File: config.mk
export PLATFORM = ihp-sg13g2
export DESIGN_NAME = boot_loader
export DESIGN_NICKNAME = d
export VERILOG_FILES = /design/src/rtl/boot_pkg.sv /design/src/rtl/boot_loader_word_assembler.sv /design/src/rtl/boot_loader.sv
export SDC_FILE = /design/constraint.sdc
export NUM_CORES = 1
export LEC_CHECK = 0
export ABC_AREA = 1
export BUFFER_PORTS_ARGS = -buffer_cell sg13g2_buf_2
export CORE_ASPECT_RATIO = 1.1
export CORE_MARGIN = 20
export CORE_UTILIZATION = 50
export CTS_BUF_LIST = sg13g2_buf_4 sg13g2_buf_8
export CTS_CLUSTER_SIZE = 5
export DETAILED_ROUTE_END_ITERATION = 8
export PLACE_DENSITY = 0.74
export SLEW_MARGIN = 40
export SYNTH_ARGS = -nofsm -noshare
export SYNTH_HDL_FRONTEND = slang
export SYNTH_SLANG_ARGS = --single-unit
File: constraint.sdc
create_clock -name clk -period 1.6 [get_ports clk]
set_input_delay 0.48 -clock clk [delete_from_list [all_inputs] [get_ports clk]]
set_output_delay 0.48 -clock clk [all_outputs]
set_load 0.05 [all_outputs]
File: src/rtl/boot_pkg.sv
// Shared definitions for the boot loader: FSM state encoding and the
// byte/word geometry of the instruction stream.
package boot_pkg;

    // Bytes per instruction word, shifted in little-endian order.
    localparam int BYTE_LANES = 4;
    localparam int LANE_W     = $clog2(BYTE_LANES);

    // Width constants, independent of instruction encoding.
    localparam int BYTE_W  = 8;
    localparam int INSTR_W = BYTE_LANES * BYTE_W;

    typedef enum logic [2:0] {
        ST_IDLE  = 3'd0,
        ST_LEN   = 3'd1,
        ST_LOAD  = 3'd2,
        ST_WRITE = 3'd3,
        ST_CSUM  = 3'd4,
        ST_DONE  = 3'd5,
        ST_ERROR = 3'd6
    } boot_state_t;

endpackage

File: src/rtl/boot_loader_word_assembler.sv
// Byte-to-word assembler: shifts accepted bytes in little-endian order and
// flags the byte that completes a word so the FSM can schedule the write.
module word_assembler
    import boot_pkg::*;
#(
    parameter int WORD_W = INSTR_W
) (
    input  logic              clk,
    input  logic              reset,
    input  logic              clr,
    input  logic              byte_vld,
    input  logic [BYTE_W-1:0] byte_in,
    output logic [WORD_W-1:0] word,
    output logic              full
);

    logic [LANE_W-1:0] lane;

    // The byte being accepted now is the last lane of the current word.
    assign full = byte_vld && (lane == LANE_W'(BYTE_LANES - 1));

    // New bytes enter at the top so byte 0 ends up in bits [7:0] after four shifts.
    always_ff @(posedge clk) begin
        if (reset || clr) begin
            lane <= '0;
            word <= '0;
        end else if (byte_vld) begin
            lane <= lane + LANE_W'(1);
            word <= {byte_in, word[WORD_W-1:BYTE_W]};
        end
    end

endmodule

File: src/rtl/boot_loader.sv
// Boot loader: receives a length byte followed by little-endian instruction
// bytes, writes each word into instruction memory and holds the core in
// reset until the image is complete.
// Optional feature: define BOOT_CHECKSUM_EN to require a trailing XOR
// checksum byte before the core is released.
module boot_loader
    import boot_pkg::*;
#(
    parameter int ADDR_W = 5,
    parameter int WORD_W = 32
) (
    input  logic              clk,
    input  logic              reset,
    input  logic              start,
    input  logic              rx_valid,
    input  logic [7:0]        rx_data,
    output logic              rx_ready,
    output logic              im_we,
    output logic [ADDR_W-1:0] im_addr,
    output logic [WORD_W-1:0] im_wdata,
    output logic              cpu_reset,
    output logic              done,
    output logic              error
);

    // One extra bit so a full memory (N == 2^ADDR_W) is representable.
    localparam int LEN_W = ADDR_W + 1;
    localparam int WORDS = 2 ** ADDR_W;

`ifdef BOOT_CHECKSUM_EN
    localparam boot_state_t ST_FINAL = ST_CSUM;
    logic [7:0] csum;
`else
    localparam boot_state_t ST_FINAL = ST_DONE;
`endif

    boot_state_t      state;
    boot_state_t      nxt;
    logic             acc;
    logic             clr;
    logic             asm_vld;
    logic             asm_full;
    logic             last_word;
    logic [LEN_W-1:0] wcnt;
    logic [LEN_W-1:0] wcnt_inc;
    logic [LEN_W-1:0] len;

    assign acc       = rx_valid && rx_ready;
    assign clr       = start && (state == ST_IDLE || state == ST_DONE || state == ST_ERROR);
    assign asm_vld   = acc && (state == ST_LOAD);
    assign wcnt_inc  = wcnt + LEN_W'(1);
    assign last_word = (wcnt_inc == len);

    word_assembler #(
        .WORD_W (WORD_W)
    ) u_asm (
        .clk      (clk),
        .reset    (reset),
        .clr      (clr),
        .byte_vld (asm_vld),
        .byte_in  (rx_data),
        .word     (im_wdata),
        .full     (asm_full)
    );

    // Next-state decode; start is only honoured from IDLE, DONE and ERROR.
    always_comb begin
        nxt = state;
        case (state)
            ST_IDLE: begin
                if (start) nxt = ST_LEN;
            end
            ST_LEN: begin
                if (acc) begin
                    if (int'(rx_data) > WORDS) nxt = ST_ERROR;
                    else if (rx_data == 8'd0)  nxt = ST_FINAL;
                    else                       nxt = ST_LOAD;
                end
            end
            ST_LOAD: begin
                if (asm_full) nxt = ST_WRITE;
            end
            ST_WRITE: begin
                nxt = last_word ? ST_FINAL : ST_LOAD;
            end
`ifdef BOOT_CHECKSUM_EN
            ST_CSUM: begin
                if (acc) nxt = (rx_data == csum) ? ST_DONE : ST_ERROR;
            end
`endif
            ST_DONE, ST_ERROR: begin
                if (start) nxt = ST_LEN;
            end
            default: nxt = ST_IDLE;
        endcase
    end

    // State, registered outputs (decoded from the next state) and counters.
    always_ff @(posedge clk) begin
        if (reset) begin
            state     <= ST_IDLE;
            rx_ready  <= 1'b0;
            im_we     <= 1'b0;
            im_addr   <= '0;
            cpu_reset <= 1'b1;
            done      <= 1'b0;
            error     <= 1'b0;
            wcnt      <= '0;
            len       <= '0;
        end else begin
            state     <= nxt;
            rx_ready  <= (nxt == ST_LEN) || (nxt == ST_LOAD) || (nxt == ST_CSUM);
            im_we     <= (nxt == ST_WRITE);
            cpu_reset <= (nxt != ST_DONE);
            done      <= (nxt == ST_DONE);
            error     <= (nxt == ST_ERROR);

            if (clr) begin
                wcnt    <= '0;
                len     <= '0;
                im_addr <= '0;
            end
            if (state == ST_LEN && acc) len <= LEN_W'(rx_data);
            if (nxt == ST_WRITE) im_addr <= wcnt[ADDR_W-1:0];
            if (state == ST_WRITE) wcnt <= wcnt_inc;
        end
    end

`ifdef BOOT_CHECKSUM_EN
    // Running XOR over data bytes only; the length byte is excluded.
    always_ff @(posedge clk) begin
        if (reset || clr) csum <= 8'd0;
        else if (asm_vld) csum <= csum ^ rx_data;
    end
`endif

endmodule

==> results.md, run 1 <==
* Critical Path Sink Type: flop
* DR vias/cell at 5.026
* Post-CTS setup buffers at 0
* Tap Count at 0
* Starting Density at 0.5176
* Vias in the first global route at 2338
* DR vias at 2337
* Synth Area per Inst at 15.59 sq um
* Placed cell count at 443
* DR pass1 iterations at 4
* CTS buffer count at 17
* Starting DRT DRC Count at 118
* Main flop type after synthesis: dfrbpq_1
* Port bufs at 53
* # DRC at 0
* Max-fanout violation count at 1
* Hold_buf cts at 0
* P&R area growth vs syn at 27.43%
* CP max FO at 7
* Min-delay src: im_addr[1]
* HPWL after detailed placement at 7111 um
* Largest net degree at the start of global routing at 17
* Startpoint Class: flop
* Seq/Total Area, Yosys at 0.5757
* Htree depth at 4
* MaxCap Viol Count at 0
* Share of cells above drive strength 1 at 0.1742
* Num rows at 27
* Slew at the pin closest to its max-slew limit at 252.7 ps
* Final std cells w/o fill at 465
* Post-Syn Area at 5020 sq um
* DR WL Metal4 at 112 um
* Seq pwr share at 0.605
* Post-layout net count at 474
* Avg WL per Cell at 19.69 um
* Metal2 Wirelength at 5238 um
* Clock share of power at 0.353
* Net Sw Frac at 0.1573
* Ys Warns at 1
* # setup viols final at 0
* Min Tclk post-route at 1440 ps
* # fillers at 512
* Root Buffer: buf_4
* Core area at 9700 sq um
* Fin. Hold Viols at 0
* Crit path required time at 1810 ps
* Final Cycle Share at 0.8999
* Worst-Skew Late Latency at 330 ps
* Die Span Y at 145.1 um
* Io pins at 54
* Leakage at 232.3 nW
* Peak Freq at 694.5 MHz
* Slew HR at 0.8992
* Post-Syn Instances at 322
* Hold Crit Class: flop to flop
* Setup ws final at 160.1 ps
* Final Instance Area at 6398 sq um
* Largest area contributor in the netlist: dfrbpq_1
* Antenna viol nets, final at 0
* Global-route wire length before repair at 14360 um
* Ant diodes at 0
* WS Path Type: flop to flop
* RSZ-0062 raised after global routing: no
* Gate power share at 0.042
* GP Congestion at 0.5119
* Top-count cell post-synth: nand2_1
* CTS tree: built
* Switch Pwr at 0.0005244 W
* Clock Sinks at 59
* DRT Wirelength at 9154 um
* Synth top area cells: dfrbpq_1, nand2_1, a21oi_1
* Setup TNS at 0 ps
* Initial antenna violation count at 0
* Clock buffer depth at 2
* Pre-CTS setup slack at 54.04 ps
* Resize count post-CTS at 0
* All-Layer GR Usage at 0.06648
* Routed Metal3 length at 3803 um
* Top post-synthesis cells by count: nand2_1, dfrbpq_1, a21oi_1, inv_1, nor2_1
* Die W at 135.5 um
* Global route total overflow at 0
* Clock skew at 2.256 ps
* Post-synth top area share at 0.5757
* Run status: finished with violations
* CP startpoint: wcnt[1]
* Die ar. at 19670 sq um
* Int Pwr at 0.002810 W
* Fin. max-slew vios at 0
* Clock transition at path regs at 30 ps
* Failing checks: max-fanout violations
* PD cells at 521.2 nW/um^2
* Synthesized flop and latch total at 59
* Synth cell types at 24
* CP arrival at 1650 ps
* Peak VDD IR at 0.006239 V
* Placed Area at 5978 sq um
* Worst r2r src: wcnt[1]
-- critical path: stages (launching register included) --
cell and delay [ps]:
dfrbpq_1 260, nand3_1 230, nor2_2 110, nand3_1 140
nand2_1 80, nand2b_2 50, nand2_2 30, nand3_1 120
nand2_1 90, nand2_2 80, nor3_2 90, inv_1 40
-- state kept, by name, summed over array words and instances (netlist names) --
| name | cells |
|---|---|
| state | 3 |
| wcnt | 6 |
| done | 1 |
| im_addr | 5 |
| cpu_reset | 1 |
| rx_ready | 1 |
| len | 6 |
| error | 1 |
| u_asm.lane | 2 |
| u_asm.word | 32 |
| im_we | 1 |
-- per-stage QoR --
step | total power (W) | hold slack [ps] | utilization
finish | 0.003334 | 295.8 | 0.6596
global route | 0.003436 | 314.9 | 0.6596
CTS | 0.003353 | 300.1 | 0.6596
detailed placement | 0.002174 | 290.5 | 0.6163
global placement | 0.002173 | 287.8 | 0.6163
floorplan | 0.002129 | 269.5 | -
-- logic make-up after synthesis --
kind of cell,count (synthesis),synth area share
other cells,1,0.001446
xor+xnor,3,0.008674
flops,59,0.5757
compound gates,61,0.1124
buf+inv,37,0.04807
simple gates,161,0.2537
-- path summary, 6_finish.rpt --
kind / end / slack (ps) / cells past startpoint
setup / recovery: cpu_reset / 160 / 11
hold / removal: im_addr[1] / 300 / 2
setup reg to reg: cpu_reset / 160 / 11
hold reg to reg: im_addr[1] / 300 / 2
-- per-layer routing --
metal	vias to the layer above	GRT usage	part of all wire
Metal5	-	0	0
Metal4	0	0	0.012
Metal3	18	0.09722	0.42
Metal2	1019	0.1769	0.57
Metal1	1300	-	-
-- power groups by stage --
stage                     combinational, W  clock [W]  sequential [W]
after global routing              0.000158    0.00126         0.00202
final                             0.000141    0.00118         0.00202
after global placement            0.000136          0         0.00204
after CTS                         0.000138    0.00120         0.00202
after floorplan                  0.0000848          0         0.00204
after detailed placement          0.000137          0         0.00204
-- layout by cell type, fill, tap and decap left out --
cell type	synthesis	final
tiehi	1	59
xnor2_1	2	2
nor2b_1	1	1
or2_1	1	1
nor3_1	4	4
a21oi_1	48	48
dfrbpq_1	59	59
inv_1	24	29
a22oi_1	6	6
nor2_1	17	17
nand2b_1	7	7
nand3_1	13	13
nor3_2	2	2
o21ai_1	7	7
buf_1	10	21
nand2b_2	2	2
buf_4	0	1
inv_2	2	2
nand2_1	107	107
buf_2	0	53
nand2_2	4	4
nor2_2	1	1
buf_8	1	16
nand4_1	1	1
nor4_1	1	1
xor2_1	1	1
-- layout make-up --
cell class,instances,area [sq um],area share
Timing Repair Buffer,74,633.2,0.09898
Tie cell,59,428.2,0.06693
Clock inverter,5,27.22,0.004254
Multi-Input combinational cell,225,1882,0.2941
Inverter,26,145.2,0.02269
Clock buffer,17,391.9,0.06126
Sequential cell,59,2890,0.4518
Note: power is estimated with default switching activity, not from simulation.
==> inputs of run 2 (changes only) <==
--- a/config.mk
+++ b/config.mk
@@ -17,4 +17,5 @@
 export SLEW_MARGIN = 40
 export SYNTH_ARGS = -nofsm -noshare
 export SYNTH_HDL_FRONTEND = slang
+export SYNTH_HIERARCHICAL = 1
 export SYNTH_SLANG_ARGS = --single-unit
==> run 2 against run 1 <==
Net effect:
- the flow still finishes with violations (max-fanout violations)
- sequential share of layout area decreased by 1.7 points
- synthesized cell count unchanged
- clock power about the same
- via count increased by 0.90%
- maximum frequency decreased by 1.3%
- cell area increased by 4.0%
- critical path depth unchanged
- non-clock buffer count increased by 4
- first-iteration DRC count decreased by 8.5%
- critical endpoint unchanged
- largest cell class unchanged
- largest power group unchanged
- highest routed layer unchanged
==> results.md, run 2 <==
* Pre-CTS setup slack at 39.43 ps
* Ys Warns at 4
* Clock Sinks at 59
* Post-layout net count at 475
* Clock buffer depth at 2
* Post-synth top area share at 0.5309
* Antenna viol nets, final at 0
* Vias in the first global route at 2439
* Die Span Y at 149.5 um
* Biggest regs: u_asm/word (32), len (6), wcnt (6)
* Post-Syn Area at 5445 sq um
* DR vias/cell at 5.060
* Largest net degree at the start of global routing at 17
* Crit path max-delay family: simple AND/OR/NAND/NOR gates
* HPWL after detailed placement at 7267 um
* Num rows at 28
* Max-fanout violation count at 1
* Peak VDD IR at 0.004549 V
* Top-count cell post-synth: nand2_1
* Final Cycle Share at 0.9121
* Avg WL per Cell at 19.80 um
* Fin. Hold Viols at 0
* # setup viols final at 0
* PD cells at 505.4 nW/um^2
* CTS tree: built
* Critical Path Sink Type: flop
* Largest area contributor in the netlist: dfrbpq_1
* Clock skew at 3.962 ps
* CP bufs+invs at 1
* Io pins at 54
* Slew at the pin closest to its max-slew limit at 279.0 ps
* DR pass1 iterations at 4
* Tap Count at 0
* Hold_ws at 301.7 ps
* Die ar. at 20850 sq um
* All-Layer GR Usage at 0.06403
* MaxCap Viol Count at 0
* Main flop type after synthesis: dfrbpq_1
* Die W at 139.5 um
* Htree depth at 4
* Crit path required time at 1820 ps
* CP cell instances: nand4_1 -> nand2b_1 -> nand2_1 -> nand2_1 -> nand2_1 -> nor2_2 -> nand3_1 -> nand2_1 -> nand2_2 -> nor3_2 -> inv_2
* Top cell by count, worst path: nand2_1
* Port bufs at 53
* Root Buffer: buf_4
* Most frequent cells in the layout: nand2_1, tiehi, dfrbpq_1, buf_2, a21oi_2
* Setup ws final at 140.7 ps
* Synth top area cells: dfrbpq_1, nand2_1, a21oi_2
* Post-Syn Instances at 322
* CP max FO at 7
* Hold_buf cts at 0
* # DRC at 0
* Global-route wire length before repair at 14570 um
* Most flop-heavy register: u_asm/word
* Min Tclk post-route at 1459 ps
* Initial antenna violation count at 0
* Run status: finished with violations
* Startpoint Class: flop
* Slew HR at 0.8887
* P&R area growth vs syn at 22.16%
* Critical Path Max Stage Delay at 260 ps
* CP arrival at 1680 ps
* Synth Area per Inst at 16.91 sq um
* Leakage at 268.4 nW
* Starting Density at 0.5203
* Synthesized flop and latch total at 59
* WS Path Type: flop to flop
* Worst-Skew Late Latency at 330 ps
* GP Congestion at 0.5044
* Synth cell types at 28
* Clock transition at path regs at 30 ps
* Seq/Total Area, Yosys at 0.5309
* Hold Crit Class: flop to flop
* Failing checks: max-fanout violations
* Max FFs per register at 32
* Most common library cell in the layout ignoring fill and taps: nand2_1
* Fin. max-slew vios at 0
* Peak Freq at 685.3 MHz
* Global route total overflow at 0
* Ant diodes at 0
* CTS buffer count at 17
* Critical-path top delay cell: dfrbpq_1
* Top post-synthesis cells by count: nand2_1, dfrbpq_1, a21oi_2, nor2_1, inv_1
* Share of cells above drive strength 1 at 0.2725
* DRT Wirelength at 9227 um
* DR vias at 2358
* Core area at 10470 sq um
* Starting DRT DRC Count at 108
==> run 2: repair_timing <==
item,4_1_cts,5_1_grt
resized for setup,0,1
setup buffers,0,4
setup endpoints to repair,0,2
==> run 2: logic make-up after synthesis <==
family,share of synthesized area
and+or+nand+nor,0.2389
DFF,0.5309
other,0.002666
AOI/OAI and AO/OA,0.1352
buffers and inverters,0.08431
xor gates and xnor gates,0.007998
==> run 2: layout make-up <==
| class | instances | area (sq um) |
|---|---|---|
| clock buffer | 17 | 391.9 |
| timing repair buffer | 78 | 669.5 |
| fill | 551 | 3814 |
| tie | 59 | 428.2 |
| clock inverter | 5 | 27.22 |
| multi-input combinational | 226 | 2099 |
| inverter | 22 | 143.3 |
| sequential | 59 | 2892 |
==> run 2: final timing paths <==
kind	start	endpoint	slack (ps)	depth (start not counted)
max reg2reg	wcnt[1]	cpu_reset	140	11
max	wcnt[1]	cpu_reset	140	11
min	u_asm/word[1]	u_asm/word[1]	300	2
min reg2reg	u_asm/word[1]	u_asm/word[1]	300	2
==> run 2: metal layers <==
metal	wire length (um)	vias up	GRT usage
Metal1	-	1318	-
Metal3	3753	26	0.09386
Metal2	5346	1014	0.1732
Metal5	0	-	0
Metal4	126	0	0
==> run 2: where the power goes <==
part           internal, W  switching (W)
clock network     0.000761       0.000425
logic            0.0000440       0.000112
registers          0.00201     0.00000837
total              0.00282       0.000546
==> run 2: stage by stage <==
stage	TNS, ps	instances	util	power [W]	instance area [sq um]
final	0	466	0.6356	0.003362	6652
after global placement	0	440	0.5926	0.002190	6202
after global routing	-12.14	466	0.6356	0.003467	6652
after CTS	0	462	0.6326	0.003388	6621
after floorplan	0	379	-	0.002162	5879
after detailed placement	0	440	0.5926	0.002192	6202
==> run 2: worst reg2reg max path, stage delays in order, from the launching register on <==
cell	delay (ps)
dfrbpq_1	260
nand4_1	240
nand2b_1	120
nand2_1	70
nand2_1	40
nand2_1	60
nor2_2	80
nand3_1	130
nand2_1	110
nand2_2	90
nor3_2	120
inv_2	40
